<file path="config.mk">
export PLATFORM = asap7
export DESIGN_NAME = gpu_cmd_scheduler
export DESIGN_NICKNAME = d
export VERILOG_FILES = /design/src/rtl/gpu_pkg.sv /design/src/rtl/gpu_cmd_fifo.sv /design/src/rtl/gpu_cmd_scheduler.sv
export SDC_FILE = /design/constraint.sdc
export NUM_CORES = 1
export LEC_CHECK = 0
export ABC_AREA = 0
export BUFFER_PORTS_ARGS = -buffer_cell BUFx2_ASAP7_75t_R
export CORE_MARGIN = 1
export CORE_UTILIZATION = 60
export CORNER = BC
export DETAILED_ROUTE_END_ITERATION = 8
export PLACE_DENSITY = 0.84
export SYNTH_ARGS = -nofsm -noshare
export SYNTH_HDL_FRONTEND = slang
export SYNTH_SLANG_ARGS = --single-unit
</file>
<file path="constraint.sdc">
# times in ps, capacitances in fF
create_clock -name clk -period 360 [get_ports clk]
set_input_delay 54 -clock clk [delete_from_list [all_inputs] [get_ports clk]]
set_output_delay 54 -clock clk [all_outputs]
set_load 5 [all_outputs]
</file>
<file path="src/rtl/gpu_pkg.sv">
// gpu_pkg: opcodes, scheduler state encoding and the queued command entry shared by the scheduler files.
package gpu_pkg;

    typedef enum logic [1:0] {
        OP_FILL  = 2'd0,
        OP_BLIT  = 2'd1,
        OP_READ  = 2'd2,
        OP_WRITE = 2'd3
    } op_e;

    typedef enum logic [2:0] {
        S_IDLE,
        S_ISSUE,
        S_WAIT_BUSY,
        S_WAIT_DONE,
        S_COMPLETE
    } state_e;

    typedef struct packed {
        op_e        op;
        logic [8:0] x1;
        logic [8:0] x2;
        logic [7:0] y1;
        logic [7:0] y2;
        logic [8:0] w;
        logic [7:0] h;
        logic       value;
        logic [7:0] wbyte;
    } cmd_t;

    localparam int CMD_W = $bits(cmd_t);

endpackage

</file>
<file path="src/rtl/gpu_cmd_fifo.sv">
// gpu_cmd_fifo: power-of-two circular command queue with occupancy count.
module gpu_cmd_fifo #(
    parameter int DEPTH = 4,
    parameter int DW    = 62
) (
    input  logic                   clk,
    input  logic                   rst_n,
    input  logic                   push,
    input  logic                   pop,
    input  logic [DW-1:0]          wdata,
    output logic [DW-1:0]          rdata,
    output logic [$clog2(DEPTH):0] level,
    output logic                   full,
    output logic                   empty
);
    localparam int AW = $clog2(DEPTH);

    logic [DW-1:0] mem [DEPTH];
    logic [AW-1:0] wr_q, wr_d, rd_q, rd_d;
    logic [AW:0]   level_q, level_d;
    logic          do_push, do_pop;

    assign full  = level_q == (AW+1)'(DEPTH);
    assign empty = level_q == '0;
    assign level = level_q;
    assign rdata = mem[rd_q];

    // Pointers wrap naturally because DEPTH is a power of two.
    always_comb begin
        do_push = push && !full;
        do_pop  = pop && !empty;
        wr_d    = wr_q + AW'(do_push);
        rd_d    = rd_q + AW'(do_pop);
        level_d = level_q + (AW+1)'(do_push) - (AW+1)'(do_pop);
    end

    always_ff @(posedge clk) begin
        if (do_push) mem[wr_q] <= wdata;
    end

    always_ff @(posedge clk or negedge rst_n) begin
        if (!rst_n) begin
            wr_q    <= '0;
            rd_q    <= '0;
            level_q <= '0;
        end else begin
            wr_q    <= wr_d;
            rd_q    <= rd_d;
            level_q <= level_d;
        end
    end

endmodule

</file>
<file path="src/rtl/gpu_cmd_scheduler.sv">
// gpu_cmd_scheduler: queues drawing commands and sequences them one at a time onto the pixel engine.
// Define GPU_CMD_SCHED_BOUNDS_CHECK_EN to reject off-screen coordinates before they reach the engine.
module gpu_cmd_scheduler
    import gpu_pkg::*;
#(
    parameter int DEPTH  = 4,
    parameter int WIDTH  = 320,
    parameter int HEIGHT = 200
) (
    input  logic                   clk,
    input  logic                   rst_n,
    input  logic                   cmd_valid,
    output logic                   cmd_ready,
    input  logic [1:0]             cmd_op,
    input  logic [8:0]             cmd_x1,
    input  logic [8:0]             cmd_x2,
    input  logic [7:0]             cmd_y1,
    input  logic [7:0]             cmd_y2,
    input  logic [8:0]             cmd_w,
    input  logic [7:0]             cmd_h,
    input  logic                   cmd_value,
    input  logic [7:0]             cmd_byte,
    output logic [8:0]             eng_x1,
    output logic [8:0]             eng_x2,
    output logic [7:0]             eng_y1,
    output logic [7:0]             eng_y2,
    output logic [8:0]             eng_w,
    output logic [7:0]             eng_h,
    output logic                   eng_fill_value,
    output logic [7:0]             eng_write_byte,
    output logic                   eng_start_fill,
    output logic                   eng_start_blit,
    output logic                   eng_start_read,
    output logic                   eng_start_write,
    input  logic                   eng_busy,
    input  logic                   eng_error,
    input  logic                   eng_byte_ready,
    input  logic [7:0]             eng_byte,
    output logic                   done,
    output logic                   done_err,
    output logic [7:0]             rd_byte,
    output logic [$clog2(DEPTH):0] level,
    output logic                   idle
);
`ifdef GPU_CMD_SCHED_BOUNDS_CHECK_EN
    localparam bit BOUNDS_CHECK = 1'b1;
`else
    localparam bit BOUNDS_CHECK = 1'b0;
`endif

    state_e     state_q, state_d;
    cmd_t       cmd_q, cmd_d, head, push_cmd;
    logic       err_q, err_d, cnt_q, cnt_d;
    logic [7:0] rd_byte_q, rd_byte_d;
    logic       empty, full, pop, oob;

    assign push_cmd = '{op: op_e'(cmd_op), x1: cmd_x1, x2: cmd_x2, y1: cmd_y1, y2: cmd_y2,
                        w: cmd_w, h: cmd_h, value: cmd_value, wbyte: cmd_byte};
    assign cmd_ready = !full;

    gpu_cmd_fifo #(
        .DEPTH (DEPTH),
        .DW    (CMD_W)
    ) u_fifo (
        .clk   (clk),
        .rst_n (rst_n),
        .push  (cmd_valid),
        .pop   (pop),
        .wdata (push_cmd),
        .rdata (head),
        .level (level),
        .full  (full),
        .empty (empty)
    );

    assign oob = BOUNDS_CHECK && (head.x1 > 9'(WIDTH) || head.x2 > 9'(WIDTH) ||
                                  head.y1 > 8'(HEIGHT) || head.y2 > 8'(HEIGHT));

    always_comb begin
        state_d   = state_q;
        cmd_d     = cmd_q;
        err_d     = err_q;
        cnt_d     = cnt_q;
        rd_byte_d = rd_byte_q;
        pop       = 1'b0;
        case (state_q)
            S_IDLE: if (!empty && !eng_busy) begin
                pop     = 1'b1;
                cmd_d   = head;
                err_d   = oob;
                cnt_d   = 1'b0;
                state_d = oob ? S_COMPLETE : S_ISSUE;
            end
            S_ISSUE: state_d = S_WAIT_BUSY;
            // An engine that never raises busy has rejected the command.
            S_WAIT_BUSY: if (eng_busy) begin
                state_d = S_WAIT_DONE;
            end else if (cnt_q) begin
                state_d = S_COMPLETE;
                err_d   = eng_error;
            end else begin
                cnt_d = 1'b1;
            end
            S_WAIT_DONE: if (!eng_busy) begin
                state_d   = S_COMPLETE;
                err_d     = eng_error;
                rd_byte_d = (cmd_q.op == OP_READ && eng_byte_ready) ? eng_byte : rd_byte_q;
            end
            S_COMPLETE: state_d = S_IDLE;
            default:    state_d = S_IDLE;
        endcase
    end

    always_ff @(posedge clk or negedge rst_n) begin
        if (!rst_n) begin
            state_q   <= S_IDLE;
            cmd_q     <= '0;
            err_q     <= 1'b0;
            cnt_q     <= 1'b0;
            rd_byte_q <= '0;
        end else begin
            state_q   <= state_d;
            cmd_q     <= cmd_d;
            err_q     <= err_d;
            cnt_q     <= cnt_d;
            rd_byte_q <= rd_byte_d;
        end
    end

    assign eng_x1          = cmd_q.x1;
    assign eng_x2          = cmd_q.x2;
    assign eng_y1          = cmd_q.y1;
    assign eng_y2          = cmd_q.y2;
    assign eng_w           = cmd_q.w;
    assign eng_h           = cmd_q.h;
    assign eng_fill_value  = cmd_q.value;
    assign eng_write_byte  = cmd_q.wbyte;
    assign eng_start_fill  = state_q == S_ISSUE && cmd_q.op == OP_FILL;
    assign eng_start_blit  = state_q == S_ISSUE && cmd_q.op == OP_BLIT;
    assign eng_start_read  = state_q == S_ISSUE && cmd_q.op == OP_READ;
    assign eng_start_write = state_q == S_ISSUE && cmd_q.op == OP_WRITE;
    assign done            = state_q == S_COMPLETE;
    assign done_err        = done && err_q;
    assign rd_byte         = rd_byte_q;
    assign idle            = empty && state_q == S_IDLE;

endmodule

</file>
<file path="asap7_excerpts/config.mk">
# Excerpt of asap7/config.mk
# The design's config.mk overrides what is set with ?=.
export DONT_USE_CELLS          = *x1p*_ASAP7* *xp*_ASAP7*
export DONT_USE_CELLS          += SDF* ICG*
export IO_PLACER_H             ?= M4
export IO_PLACER_V             ?= M5
export PLACE_DENSITY ?= 0.60
export MIN_ROUTING_LAYER       ?= M2
export MIN_CLK_ROUTING_LAYER   ?= M4
export MAX_ROUTING_LAYER       ?= M7
</file>
<file path="asap7_excerpts/tech.lef">
# Excerpt of asap7/lef/asap7_tech_1x_201209.lef
LAYER M2
  TYPE ROUTING ;
  DIRECTION HORIZONTAL ;
  WIDTH 0.018 ;
  PITCH 0.045 0.036 ;
END M2
LAYER M3
  TYPE ROUTING ;
  DIRECTION VERTICAL ;
  PITCH 0.036 ;
  WIDTH 0.018 ;
END M3
LAYER M4
  TYPE ROUTING ;
  DIRECTION HORIZONTAL ;
  PITCH 0.048 ;
  WIDTH 0.024 ;
END M4
LAYER M5
  TYPE ROUTING ;
  DIRECTION VERTICAL ;
  PITCH 0.048 ;
  WIDTH 0.024 ;
END M5
LAYER M6
  TYPE ROUTING ;
  DIRECTION HORIZONTAL ;
  PITCH 0.064 ;
  WIDTH 0.032 ;
END M6
LAYER M7
  TYPE ROUTING ;
  DIRECTION VERTICAL ;
  PITCH 0.064 ;
  WIDTH 0.032 ;
  TYPE ROUTING ;
  DIRECTION VERTICAL ;
END M7
# Excerpt of asap7/lef/asap7sc7p5t_28_R_1x_220121a.lef
SITE asap7sc7p5t
  CLASS CORE ;
  SIZE 0.054 BY 0.270 ;
END asap7sc7p5t
</file>
<file path="asap7_excerpts/setRC.tcl">
# Excerpt of asap7/setRC.tcl
# Resistance in kohm and capacitance in fF, per um of wire. Final timing uses extracted values instead.
set_layer_rc -layer M2 -resistance 4.62311E-02 -capacitance 1.84542E-01
set_layer_rc -layer M3 -resistance 3.63251E-02 -capacitance 1.53955E-01
set_layer_rc -layer M4 -resistance 2.03083E-02 -capacitance 1.89434E-01
set_layer_rc -layer M5 -resistance 1.93005E-02 -capacitance 1.71593E-01
set_layer_rc -layer M6 -resistance 1.18619E-02 -capacitance 1.76146E-01
set_layer_rc -layer M7 -resistance 1.25311E-02 -capacitance 1.47030E-01
set_wire_rc -signal -resistance 3.23151E-02 -capacitance 1.73323E-01
set_wire_rc -clock -resistance 5.13971E-02 -capacitance 1.44549E-01
</file>
<file path="asap7_excerpts/cells.lib">
/* Parts of the Liberty data used for synthesis and timing (excerpt, values as in the source). It
   holds, for a selection of cell families, the type with the most total area after synthesis (run
   1). Some cells of the worst setup path after layout (run 1) are included. Some of that path's
   arcs have their delay table, with only the index points near the path's slews and loads. All
   files have the units and conditions of the first. Everything else is left out. */
/* asap7/lib/NLDM/asap7sc7p5t_INVBUF_RVT_FF_nldm_220122.lib.gz */
library (asap7sc7p5t_INVBUF_RVT_FF_nldm_211120) {
  delay_model : table_lookup;
  capacitive_load_unit (1,ff);
  leakage_power_unit : "1pW";
  time_unit : "1ps";
  voltage_unit : "1V";
  input_threshold_pct_fall : 50;
  input_threshold_pct_rise : 50;
  nom_temperature : 0;
  nom_voltage : 0.77;
  output_threshold_pct_fall : 50;
  output_threshold_pct_rise : 50;
  slew_lower_threshold_pct_fall : 10;
  slew_lower_threshold_pct_rise : 10;
  slew_upper_threshold_pct_fall : 90;
  slew_upper_threshold_pct_rise : 90;
  operating_conditions (PVT_0P77V_0C) {
    process : 1;
    temperature : 0;
    voltage : 0.77;
  }
  lu_table_template (delay_template_7x7_x1) {
    variable_1 : input_net_transition;
    variable_2 : total_output_net_capacitance;
  }
  cell (BUFx2_ASAP7_75t_R) {
    area : 0.0729;
    pin (Y) {
      direction : output;
      function : "A";
      timing () {
        related_pin : "A";
        timing_sense : positive_unate;
        timing_type : combinational;
        cell_rise (delay_template_7x7_x1) {
          index_1 ("5, 10");
          index_2 ("2.88, 5.76, 11.52");
          values ( \
            "15.1458, 19.2469, 27.0069", \
            "16.6819, 20.7855, 28.5441" \
          );
        }
      }
    }
    pin (A) {
      direction : input;
      capacitance : 0.577042;
    }
  }
  cell (INVx1_ASAP7_75t_R) {
    area : 0.04374;
    pin (Y) {
      direction : output;
      function : "!A";
      timing () {
        related_pin : "A";
        timing_sense : negative_unate;
        timing_type : combinational;
        cell_rise (delay_template_7x7_x1) {
          index_1 ("20, 40, 80");
          index_2 ("1.44, 2.88");
          values ( \
            "11.5546, 16.0743", \
            "15.3862, 21.4407", \
            "20.7902, 28.861" \
          );
        }
      }
    }
    pin (A) {
      direction : input;
      capacitance : 0.683716;
    }
  }
}
/* asap7/lib/NLDM/asap7sc7p5t_OA_RVT_FF_nldm_211120.lib.gz */
library (asap7sc7p5t_OA_RVT_FF_nldm_211120) {
  cell (OA211x2_ASAP7_75t_R) {
    area : 0.11664;
    leakage_power () {
      value : 109.87;
    }
    pin (Y) {
      direction : output;
      function : "(A1 * B * C) + (A2 * B * C)";
    }
    pin (A1) {
      direction : input;
      capacitance : 0.541166;
    }
    pin (A2) {
      direction : input;
      capacitance : 0.570419;
    }
    pin (B) {
      direction : input;
      capacitance : 0.437017;
    }
    pin (C) {
      direction : input;
      capacitance : 0.447261;
    }
  }
}
/* asap7/lib/NLDM/asap7sc7p5t_SIMPLE_RVT_FF_nldm_211120.lib.gz */
library (asap7sc7p5t_SIMPLE_RVT_FF_nldm_250407) {
  lu_table_template (delay_template_7x7) {
    variable_1 : input_net_transition;
    variable_2 : total_output_net_capacitance;
  }
  cell (AND3x1_ASAP7_75t_R) {
    area : 0.08748;
    cell_leakage_power : 64.4823;
    leakage_power () {
      value : 64.4823;
    }
    pin (Y) {
      direction : output;
      function : "(A * B * C)";
      timing () {
        related_pin : "A";
        timing_sense : positive_unate;
        timing_type : combinational;
        cell_rise (delay_template_7x7) {
          index_1 ("20, 40");
          index_2 ("2.88, 5.76, 11.52");
          values ( \
            "26.9087, 34.9106, 50.1874", \
            "30.4629, 38.6268, 53.9673" \
          );
        }
      }
    }
    pin (A) {
      direction : input;
      capacitance : 0.653322;
    }
    pin (B) {
      direction : input;
      capacitance : 0.612447;
    }
    pin (C) {
      direction : input;
      capacitance : 0.645417;
    }
  }
}
/* asap7/lib/NLDM/asap7sc7p5t_SEQ_RVT_FF_nldm_220123.lib */
library (asap7sc7p5t_SEQ_RVT_FF_nldm_220123) {
  lu_table_template (delay_template_7x7) {
    variable_1 : input_net_transition;
    variable_2 : total_output_net_capacitance;
  }
  cell (DFFASRHQNx1_ASAP7_75t_R) {
    area : 0.37908;
    pin (QN) {
      direction : output;
      function : "IQN";
      timing () {
        related_pin : "CLK";
        timing_sense : non_unate;
        timing_type : rising_edge;
        cell_fall (delay_template_7x7) {
          index_1 ("10, 20");
          index_2 ("5.76, 11.52, 23.04");
          values ( \
            "57.9249, 73.4601, 101.169", \
            "60.73, 76.2625, 103.966" \
          );
        }
      }
    }
    pin (CLK) {
      direction : input;
      capacitance : 0.503152;
    }
    pin (D) {
      direction : input;
      capacitance : 0.623429;
    }
    pin (RESETN) {
      direction : input;
      capacitance : 0.802909;
    }
    pin (SETN) {
      direction : input;
      capacitance : 1.16446;
    }
    ff (IQN,IQNN) {
      clear : "!SETN";
      clocked_on : "CLK";
      next_state : "!D";
      preset : "!RESETN";
    }
  }
  cell (DFFHQNx1_ASAP7_75t_R) {
    area : 0.2916;
    leakage_power () {
      value : 150.698;
    }
    pin (QN) {
      direction : output;
      function : "IQN";
    }
    pin (CLK) {
      direction : input;
      capacitance : 0.52201;
    }
    pin (D) {
      direction : input;
      capacitance : 0.62135;
    }
    ff (IQN,IQNN) {
      clocked_on : "CLK";
      next_state : "!D";
    }
  }
}
</file>
[The excerpt's cells in the synthesized netlist (run 1)]
Instances and area
  DFFHQNx1: count 248, area 72.317 sq um
  DFFASRHQNx1: count 82, area 31.085 sq um
  AND3x1: count 255, area 22.307 sq um
  OA211x2: count 126, area 14.697 sq um
  INVx1: count 332, area 14.522 sq um
  BUFx2: count 158, area 11.518 sq um
  other types (22): count 600, area 59.268 sq um
  all cells: count 1801, area 225.713 sq um

[Worst setup path after layout (run 1), arc by arc]
Extracted parasitics: loads include the wires, and delays are computed at the effective capacitance, not at the whole load.
Start of the path
  path kind: reg2out
  clock arrival at the launching flip-flop: 71.6 ps
Arc by arc
  DFFASRHQNx1: pins CLK->QN, edge in and out rise->fall, wire delay to the input 0.0 ps, input slew 13.6 ps, output load 6.86 fF, arc delay 61.5 ps, output arrival 133.1 ps
  INVx1: pins A->Y, edge in and out fall->rise, wire delay to the input 0.9 ps, input slew 47.5 ps, output load 2.22 fF, arc delay 19.8 ps, output arrival 153.8 ps
  AND3x1: pins A->Y, edge in and out rise->rise, wire delay to the input 0.1 ps, input slew 24.8 ps, output load 3.21 fF, arc delay 28.5 ps, output arrival 182.4 ps
  AND3x1: pins C->Y, edge in and out rise->rise, wire delay to the input 0.4 ps, input slew 24.6 ps, output load 0.78 fF, arc delay 19.6 ps, output arrival 202.4 ps
  BUFx2: pins A->Y, edge in and out rise->rise, wire delay to the input 0.1 ps, input slew 9.7 ps, output load 5.12 fF, arc delay 19.5 ps, output arrival 222.0 ps
At the end point
  arrival: 222.5 ps
  data required time: 306.0 ps
  setup slack: 83.5 ps

==> results of run 1 <==
sequential cells by signal (all words and copies together), names as in the netlist:
| signal | count |
|---|---|
| cmd_q | 2 |
| eng_y1 | 8 |
| cnt_q | 1 |
| u_fifo.rd_q | 2 |
| state_q | 3 |
| eng_w | 9 |
| eng_write_byte | 8 |
| err_q | 1 |
| eng_h | 8 |
| eng_fill_value | 1 |
| eng_y2 | 8 |
| u_fifo.level | 3 |
| rd_byte | 8 |
| eng_x1 | 9 |
| u_fifo.wr_q | 2 |
| eng_x2 | 9 |
| u_fifo.mem | 248 |
final cells by class:
class / instances / area share
Clock buffer: 65 / 0.0391
Clock inverter: 3 / 0.000914
Inverter: 333 / 0.0610
Multi-Input combinational cell: 938 / 0.375
Sequential cell: 330 / 0.432
Tap cell: 142 / 0.0173
Tie cell: 82 / 0.0150
Timing Repair Buffer: 180 / 0.0591
power breakdown:
| group | total [µW] | internal (µW) | switching (µW) |
|---|---|---|---|
| Clock | 1130 | 640 | 493 |
| Sequential | 2940 | 2610 | 338 |
| Combinational | 3640 | 1730 | 1910 |
worst min-delay path by stage:
stage                 startpoint                 to  slack, ps  depth (start not counted)
2_1_floorplan              rst_n          cmd_q[60]         37                          0
3_3_place_gp   u_fifo.mem[2][39]  u_fifo.mem[2][39]         45                          2
3_5_place_dp   u_fifo.mem[3][39]  u_fifo.mem[3][39]         44                          2
4_1_cts                    rst_n           eng_h[6]          1                          1
5_1_grt                eng_error              err_q          3                          3
6_report               eng_error              err_q          7                          3
metal layers:
| metal | track usage | vias up |
|---|---|---|
| M7 | 0 | - |
| M6 | 0 | 0 |
| M5 | 0.0314 | 0 |
| M4 | 0.0264 | 161 |
| M3 | 0.238 | 1012 |
| M2 | 0.273 | 8202 |
| M1 | - | 5935 |
layout by cell type, fill, tap and decap left out, types with 3 or more instances in the layout:
master                   netlist  final
BUFx4_ASAP7_75t_R              0      6
NAND2x1_ASAP7_75t_R          125    125
XNOR2x2_ASAP7_75t_R            8      8
AND4x1_ASAP7_75t_R             3      3
BUFx6f_ASAP7_75t_R             9     11
AO21x2_ASAP7_75t_R           110    110
INVx1_ASAP7_75t_R            332    333
TIEHIx1_ASAP7_75t_R            1     82
DFFHQNx1_ASAP7_75t_R         248    248
BUFx3_ASAP7_75t_R             18     14
DFFASRHQNx1_ASAP7_75t_R       82     82
AND2x2_ASAP7_75t_R             3      3
NOR2x1_ASAP7_75t_R             4      3
NAND2x2_ASAP7_75t_R            5      5
OR3x1_ASAP7_75t_R             75     75
OA21x2_ASAP7_75t_R            74     74
OA211x2_ASAP7_75t_R          126    126
AND3x1_ASAP7_75t_R           255    255
BUFx8_ASAP7_75t_R              0     39
AO21x1_ASAP7_75t_R           142    142
OR2x2_ASAP7_75t_R              3      3
BUFx2_ASAP7_75t_R            158    170
BUFx4f_ASAP7_75t_R             1      3
metrics by stage:
stage	instance area [µm²]	total power (µW)	hold slack, ps	setup slack [ps]
3_5_place_dp	230	6580	44.5	103
5_1_grt	239	7930	2.65	77.1
4_1_cts	239	7680	1.13	83.5
6_report	239	7710	6.55	83.5
2_1_floorplan	229	6390	37.1	148
3_3_place_gp	230	6530	44.5	107
cell families after synthesis:
group / Yosys count / synth area share
AND/OR/NAND/NOR: 475 / 0.186
XOR/XNOR: 9 / 0.00639
buffers and inverters: 532 / 0.144
AO/OA/AOI/OAI: 453 / 0.204
other: 1 / 0.000194
flip-flops: 330 / 0.458
adder cells (fa/ha/maj): 1 / 0.000904
worst min-delay path, delay by kind of cell:
kind	cells	cell delay [ps]
simple gates	2	25
buf+inv	1	11
what timing repair did:
action / in CTS / in global routing
setup endpoints to repair: 0 / 0
hold endpoints to repair: 0 / 1
hold buffers: 0 / 1
==> flow_summary.toml, run 1 <==
[timing]
worst_clock_skew_ps = 5.46
max_freq_mhz = 3620
final_hold_viol_count = 0
post-route-min-period_ps = 276
maxSlewHeadroom = 0.182
maxSlewViolCount = 0
timing.final.setup_violations = 0
worst_slew_pin_slew_ps = 262
post-route-period-util = 0.768
setup_tns_ps = 0
rsz0062_at_grt = "no"

[global_route]
number_of_global_route_vias_before_repair = 14000
track_usage = 0.117
pin_count_of_the_biggest_net_entering_global_routing = 95
gr-total-overflow = 0
grt_pass1_wl_mm = 7.06

[setup_path]
critical_path.cell_chain = "INVx1 > AND3x1 > AND3x1 > BUFx2"
kind_of_cell_adding_the_most_delay_to_the_critical_path = "flip-flops"
critical_path_arrival_ps = 222
setup.worst_path.start = "state_q[0]"
setup.reg_to_reg.worst_slack_ps = 89
slowest_stage = "DFFASRHQNx1_ASAP7_75t_R"
r2r_start = "u_fifo.rd_q[1]"
critPathCaptureType = "primary output"
timing.critical_path.required_ps = 306
cp.depth = 4
critical_path_class = "reg -> out"
crit_path_end = "eng_start_read"
critPathMaxStageDelay_ps = 61
timing.reg2reg.worst_path_depth = 4
timing.critical_path.fanout_max = 7
number_of_buffers_and_inverters_on_the_critical_path = 2
critical_path.startpoint_type = "flop"
critical_path.reg2reg.endpoint = "eng_y1[2]"
critical-path-top-cell-by-count = "AND3x1_ASAP7_75t_R"

[die]
floorplan.die.width_um = 21.4
effective_utilization_at_floorplan = 0.609
placementRows = 71
design.die.area_um2 = 458
pin_count = 155
floorplan.die.height_um = 21.4
design.core.area_um2 = 371

[cells_and_area]
final_nets = 1980
areaGrowthSynthToFinish_pct = 5.99
multi_input_area_um2 = 89.8
post_route_cells_drive_above_1_share = 0.300
fill_cells = 1908
final_util = 0.646
final-seq-area_um2 = 103
antenna_cells_inserted = 0
layoutNonFillerInstCount = 2073

[yosys]
count_of_distinct_cell_types_in_the_synthesized_netlist = 28
yosysTopAreaCell = "DFFHQNx1_ASAP7_75t_R"
yosys-top-cells-count = "332 x INVx1_ASAP7_75t_R, 255 x AND3x1_ASAP7_75t_R, 248 x DFFHQNx1_ASAP7_75t_R"
syn_inst = 1801
mappedNetlistArea_um2 = 226
yosys_warnings = 1
ys_dominant_reg_cell = "DFFHQNx1_ASAP7_75t_R"
synth_seq_cells = 330
synth_top_cells_by_area = "DFFHQNx1_ASAP7_75t_R 32%, DFFASRHQNx1_ASAP7_75t_R 14%, AND3x1_ASAP7_75t_R 9.9%, OA211x2_ASAP7_75t_R 6.5%, INVx1_ASAP7_75t_R 6.4%"
syn-mean-instance-area_um2 = 0.125
synth_top_cell_area_share = 0.320
yosys.cell_count.top_type = "INVx1_ASAP7_75t_R"
fraction_of_registers_with_async_set_or_reset_after_synthesis = 0.248
yosysSeqAreaShare = 0.458

[cts]
clock_latency_ps = 72
ctsHtreeMaxLevel = 2
cts.reportedPaths.clkPinSlew_ps = 14
tritoncts.num_buffers = 38
postCtsSetupBuffers = 0
tritoncts = "done"
clock_sink_count = 330
clk_path_buf_depth = 3
cts_root_buf = "BUFx4_ASAP7_75t_R"
cts_resized = 0

[route]
routed.top_layer = "M5"
routedWlPerCell_um = 2.16
dr.first_iter.drc_count = 397
dr_total_vias = 15300
dr.pass1.iters = 4
wl_m3_mm = 2.18
vias_per_cell = 7.39
drc = 0
route.m4.wl_um = 526
drt.antenna.violating_nets = 0
detail_route.wirelength_mm = 4.47
route.layer.m2.wl_mm = 1.59

[placement]
gp_routability_congestion = 0.553
numPortBuffers = 154
placed_cells = 2004
detailedPlacementHpwl_mm = 2.77

[power]
total_leakage_power_uw = 0.135
power.ir.vdd_worst_mv = 11.2
power_per_cell_area_nw_per_um2 = 32200

[flow_run]
max_cap_violations = 0

[worst_hold_path]
min-delay-path-class = "in -> reg"

[run_status]
run_status = "finished, final reports clean"
Note: power is estimated with default switching activity, not from simulation.
==> inputs of run 2 (changes only) <==
--- a/config.mk
+++ b/config.mk
@@ -8,10 +8,10 @@
 export ABC_AREA = 0
 export BUFFER_PORTS_ARGS = -buffer_cell BUFx2_ASAP7_75t_R
 export CORE_MARGIN = 1
-export CORE_UTILIZATION = 60
+export CORE_UTILIZATION = 54
 export CORNER = BC
 export DETAILED_ROUTE_END_ITERATION = 8
-export PLACE_DENSITY = 0.84
+export PLACE_DENSITY = 0.8
 export SYNTH_ARGS = -nofsm -noshare
 export SYNTH_HDL_FRONTEND = slang
 export SYNTH_SLANG_ARGS = --single-unit
==> constraint.sdc (replaced) <==
# times in ps, capacitances in fF
create_clock -name clk -period 251 [get_ports clk]
set_input_delay 37.65 -clock clk [delete_from_list [all_inputs] [get_ports clk]]
set_output_delay 37.65 -clock clk [all_outputs]
set_load 5 [all_outputs]
==> run 2 against run 1 <==
Against the previous run: utilization down 3.4 points; largest cell class unchanged; final cell count up 8.6%; sequential power up 43%; routed wire length up 5.0%; sequential share of layout area down 2.3 points; setup slack worse by 77 ps; critical path depth down 1; global-route usage down 0.75 points.
==> flow_summary.toml, run 2 (synthesis gave the netlist of run 1 again) <==
[setup_path]
critical_path.cell_chain = "AND3x1 > AND3x1 > BUFx2"
critical_path_arrival_ps = 207
timing.critical_path.fanout_max = 7
critPathMaxStageDelay_ps = 60
critPathCaptureType = "primary output"
timing.critical_path.required_ps = 213
slowest_stage = "DFFASRHQNx1_ASAP7_75t_R"
critical_path.startpoint_type = "flop"
critical_path_class = "reg -> out"
critical-path-top-cell-by-count = "AND3x1_ASAP7_75t_R"

[timing]
post-route-min-period_ps = 244
post-route-period-util = 0.973
timing.final.setup_violations = 0
worst_slew_pin_slew_ps = 148
maxSlewHeadroom = 0.538
final_hold_viol_count = 0
max_freq_mhz = 4090
layout_setup_ws_ps = 6.77
worst_clock_skew_ps = 5.74
setup_tns_ps = 0
maxSlewViolCount = 0

[cts]
clock_latency_ps = 74
cts_root_buf = "BUFx4_ASAP7_75t_R"
clk_path_buf_depth = 3
cts.reportedPaths.clkPinSlew_ps = 13
clock_sink_count = 330
ctsHtreeMaxLevel = 2
tritoncts = "done"
tritoncts.num_buffers = 38

[route]
drc = 0
dr.first_iter.drc_count = 399
routedWlPerCell_um = 2.08
detail_route.wirelength_mm = 4.69
drt.antenna.violating_nets = 0
dr.pass1.iters = 4
vias_per_cell = 7.19
dr_total_vias = 16200

[cells_and_area]
fill_cells = 2097
areaGrowthSynthToFinish_pct = 11.9
final_util = 0.611
top_register = "u_fifo.mem"
final_common_cell = "INVx1_ASAP7_75t_R"
post_route_cells_drive_above_1_share = 0.356
commonest_non_fill_non_tap_cells_in_the_layout = "335 x INVx1_ASAP7_75t_R, 321 x BUFx2_ASAP7_75t_R, 255 x AND3x1_ASAP7_75t_R, 248 x DFFHQNx1_ASAP7_75t_R, 142 x AO21x1_ASAP7_75t_R"
antenna_cells_inserted = 0
largest_register_ff_count = 248
final_nets = 2154

[die]
floorplan.die.height_um = 22.4
design.core.area_um2 = 413
placementRows = 75
floorplan.die.width_um = 22.4
design.die.area_um2 = 504
effective_utilization_at_floorplan = 0.546
pin_count = 155

[flow_run]
max_cap_violations = 0

[run_status]
run_status = "finished, final reports clean"

[power]
total_leakage_power_uw = 0.144
total_power_uw = 11100
power.ir.vdd_worst_mv = 16.4
power_per_cell_area_nw_per_um2 = 43800

[global_route]
gr-total-overflow = 0
pin_count_of_the_biggest_net_entering_global_routing = 108
track_usage = 0.109
grt_pass1_wl_mm = 7.32
number_of_global_route_vias_before_repair = 14900

[placement]
numPortBuffers = 154
detailedPlacementHpwl_mm = 2.82
gp_routability_congestion = 0.557
dp_worst_setup_slack_ps = 40.5

[worst_hold_path]
min-delay-path-class = "in -> reg"
-- run 2: cell count changes in the layout (fill, tap and decap cells not counted) --
cell | before | now
BUFx4_ASAP7_75t_R | 6 | 8
BUFx3_ASAP7_75t_R | 14 | 25
BUFx4f_ASAP7_75t_R | 3 | 6
BUFx2_ASAP7_75t_R | 170 | 321
BUFx8_ASAP7_75t_R | 39 | 34
BUFx6f_ASAP7_75t_R | 11 | 19
INVx5_ASAP7_75t_R | 1 | 0
BUFx12_ASAP7_75t_R | 2 | 0
INVx1_ASAP7_75t_R | 333 | 335
BUFx24_ASAP7_75t_R | 0 | 2
-- run 2: timing repair --
action,CTS,global route
setup endpoints to repair,5,6
gates resized for setup,0,0
pin swaps,0,1
setup buffers,4,2
hold buffers,110,45
endpoints found under the hold margin,343,80
-- run 2: power by group --
| part | internal, µW | total (µW) | switching (µW) |
|---|---|---|---|
| Sequential | 3740 | 4210 | 476 |
| Combinational | 2550 | 5350 | 2800 |
| Clock | 814 | 1510 | 696 |
| Total | 7100 | 11100 | 3970 |
-- run 2: worst max-delay path, delay by kind of cell, from the launching register on --
family        cells  cell delay, ps
simple gates      2              50
flops             1              60
buf+inv           1              20
-- run 2: path summary, 6_finish.rpt --
path                                  start                 to  slack, ps  depth (start not counted)
setup / recovery                 state_q[1]    eng_start_write          7                          3
hold / removal                  cmd_byte[0]   u_fifo.mem[3][0]          5                          4
setup reg to reg            u_fifo.level[0]  u_fifo.mem[1][17]         32                          5
hold reg to reg            u_fifo.mem[3][6]   u_fifo.mem[3][6]         45                          2
max in group asynchronous             rst_n          eng_y1[3]        188                          5
min in group asynchronous             rst_n  eng_write_byte[2]         11                          5
-- run 2: per-stage QoR --
stage          cell area (µm²)  hold slack [ps]  instances
2_1_floorplan              229             20.7       1882
3_3_place_gp               232             44.5       2026
3_5_place_dp               232             44.5       2026
4_1_cts                    249          0.00132       2205
5_1_grt                    253           0.0650       2252
6_report                   253             4.55       2252
-- run 2: routing by layer --
metal / wire (µm) / GRT usage / vias up
M4: 508 / 0.0279 / 155
M7: 0 / 0 / -
M2: 1670 / 0.249 / 8705
M5: 143 / 0.0241 / 0
M6: 0 / 0 / 0
M1: - / - / 6280
M3: 2370 / 0.231 / 1055
-- run 2: area by class of cell --
class	instances	area, µm²	share of cell area
clock buffers	61	8.43	0.0334
clock inverters	4	0.204	0.000808
inverters	333	14.6	0.0578
multi-input cells	938	89.8	0.355
flip-flops and latches	330	103	0.409
well taps	150	4.37	0.0173
tie cells	82	3.59	0.0142
repair buffers	354	28.3	0.112
==> inputs of run 3 (changes only) <==
--- a/config.mk
+++ b/config.mk
@@ -6,7 +6,7 @@
 export NUM_CORES = 1
 export LEC_CHECK = 0
 export ABC_AREA = 0
-export BUFFER_PORTS_ARGS = -buffer_cell BUFx2_ASAP7_75t_R
+export BUFFER_PORTS_ARGS = -buffer_cell BUFx4_ASAP7_75t_R
 export CORE_MARGIN = 1
 export CORE_UTILIZATION = 54
 export CORNER = BC
==> run 3 against run 2 <==
Against the previous run: sequential cell count unchanged; hold slack improved by 2.3 ps; sequential share of layout area increased by 0.11 points; sequential power is essentially flat; clock skew fell by 0.51 ps; global-route usage up 0.12 points; setup slack worse by 3.5 ps; critical path depth up 1; largest cell class unchanged.
==> flow_summary.toml, run 3 (synthesis gave the netlist of run 1 again) <==
[timing]
layout_setup_ws_ps = 3.24
worst_slew_pin_slew_ps = 206
maxSlewHeadroom = 0.357
worst_clock_skew_ps = 5.24
maxSlewViolCount = 0
rsz0062_at_grt = "no"
post-route-min-period_ps = 248
setup_tns_ps = 0
hold-worst-slack_ps = 6.86
post-route-period-util = 0.987
final_hold_viol_count = 0
timing.final.setup_violations = 0
max_freq_mhz = 4040

[cts]
clock_sink_count = 330
clock_latency_ps = 71
tritoncts = "done"
ctsHtreeMaxLevel = 2
cts_root_buf = "BUFx4_ASAP7_75t_R"
clk_path_buf_depth = 3
tritoncts.num_buffers = 38
cts.reportedPaths.clkPinSlew_ps = 13

[route]
dr.first_iter.drc_count = 337
detail_route.wirelength_mm = 4.71
dr.pass1.iters = 4
dr_total_vias = 15800
wl_m3_mm = 2.33
routedWlPerCell_um = 2.16
drt.antenna.violating_nets = 0
vias_per_cell = 7.27
route.layer.m2.wl_mm = 1.68
route.m4.wl_um = 546
drc = 0

[setup_path]
critPathCaptureType = "flop"
setup.reg_to_reg.worst_slack_ps = 3
critical_path_class = "reg -> reg"
critical_path_arrival_ps = 311
cp.depth = 4
critPathMaxStageDelay_ps = 56
timing.reg2reg.worst_path_depth = 4
critical_path.cell_chain = "BUFx24 > OA211x2 > OR3x1 > OA21x2"
kind_of_cell_adding_the_most_delay_to_the_critical_path = "compound AO/OA/AOI/OAI gates"
slowest_stage = "OA211x2_ASAP7_75t_R"
number_of_buffers_and_inverters_on_the_critical_path = 1
timing.critical_path.required_ps = 314
critical_path.reg2reg.endpoint = "eng_y1[0]"
r2r_start = "u_fifo.rd_q[1]"
critical_path.startpoint_type = "flop"
timing.critical_path.fanout_max = 125

[cells_and_area]
fin_area_um2 = 252
commonest_non_fill_non_tap_cells_in_the_layout = "333 x INVx1_ASAP7_75t_R, 255 x AND3x1_ASAP7_75t_R, 248 x DFFHQNx1_ASAP7_75t_R, 159 x BUFx4_ASAP7_75t_R, 142 x AO21x1_ASAP7_75t_R"
largest_register_ff_count = 248
final_common_cell = "INVx1_ASAP7_75t_R"
post_route_cells_drive_above_1_share = 0.334
areaGrowthSynthToFinish_pct = 11.6
antenna_cells_inserted = 0
top_register = "u_fifo.mem"
final_nets = 2076

[die]
pin_count = 155
design.die.area_um2 = 504
design.core.area_um2 = 413
effective_utilization_at_floorplan = 0.546
floorplan.die.width_um = 22.4
floorplan.die.height_um = 22.4
placementRows = 75

[placement]
placed_area_um2 = 236
dp_worst_setup_slack_ps = 39.9
gp_routability_congestion = 0.552
detailedPlacementHpwl_mm = 2.81
numPortBuffers = 154

[power]
clockPowerShare = 0.142
power_frac_seq = 0.370
total_leakage_power_uw = 0.146
comb_power_share = 0.487
power.net_switching_uw = 3980
internal-power_uw = 7360
power_per_cell_area_nw_per_um2 = 45000
power.switching_fraction = 0.351
power.ir.vdd_worst_mv = 15.3

[global_route]
number_of_global_route_vias_before_repair = 14600
track_usage = 0.110
pin_count_of_the_biggest_net_entering_global_routing = 126
gr-total-overflow = 0
grt_pass1_wl_mm = 7.33

[worst_hold_path]
min_to = "u_fifo.mem[2][4]"
beginning_of_the_worst_hold_path = "cmd_byte[4]"
whs_path_depth = 4
min-delay-path-class = "in -> reg"

[run_status]
run_status = "finished, final reports clean"

[flow_run]
max_cap_violations = 0
## run 3: power groups by stage
stage          Combinational (µW)  Clock [µW]  Sequential [µW]
5_1_grt                      5770        1680             4250
4_1_cts                      5470        1620             4210
6_report                     5530        1610             4200
3_5_place_dp                 5400           0             4280
3_3_place_gp                 5350           0             4270
2_1_floorplan                4960           0             4200
## run 3: worst min-delay path, cell delays in order
cell and delay (ps):
BUFx2_ASAP7_75t_R 11, BUFx4_ASAP7_75t_R 18, AND3x1_ASAP7_75t_R 12, AO21x1_ASAP7_75t_R 12
## run 3: area by class of cell
cell class	instances	area, µm²
fill	2142	161
sequential	330	103
multi-input combinational	938	89.8
timing repair buffer	276	26.7
inverter	333	14.6
clock buffer	67	9.42
tap	150	4.37
tie	82	3.59
clock inverter	2	0.117
## run 3: worst max-delay path by stage
stage | startpoint | end | slack (ps)
finish | u_fifo.rd_q[1] | eng_y1[0] | 3
global route | state_q[0] | eng_start_read | 0.5
CTS | state_q[2] | eng_start_read | 1
detailed placement | state_q[2] | u_fifo.level[1] | 40
global placement | u_fifo.level[2] | u_fifo.mem[1][9] | 43
floorplan | u_fifo.level[1] | u_fifo.level[2] | 39
## run 3: per-stage QoR
stage	utilization	total power [µW]	instances
floorplan	-	9160	1882
global placement	0.571	9620	2024
detailed placement	0.571	9680	2024
CTS	0.609	11300	2173
global route	0.610	11700	2178
finish	0.610	11300	2178
## run 3: what timing repair did
item	CTS	global route
gates resized for setup	0	0
hold buffers	77	0
setup buffers	3	5
setup endpoints to repair	4	6
hold endpoints to repair	304	0
## run 3: per-layer routing
metal  up-vias  part of all wire  track usage
M7           -                 0            0
M6           0                 0            0
M5           0             0.032       0.0255
M4         153              0.12       0.0263
M3        1044              0.50        0.231
M2        8506              0.36        0.254
M1        6128                 -            -
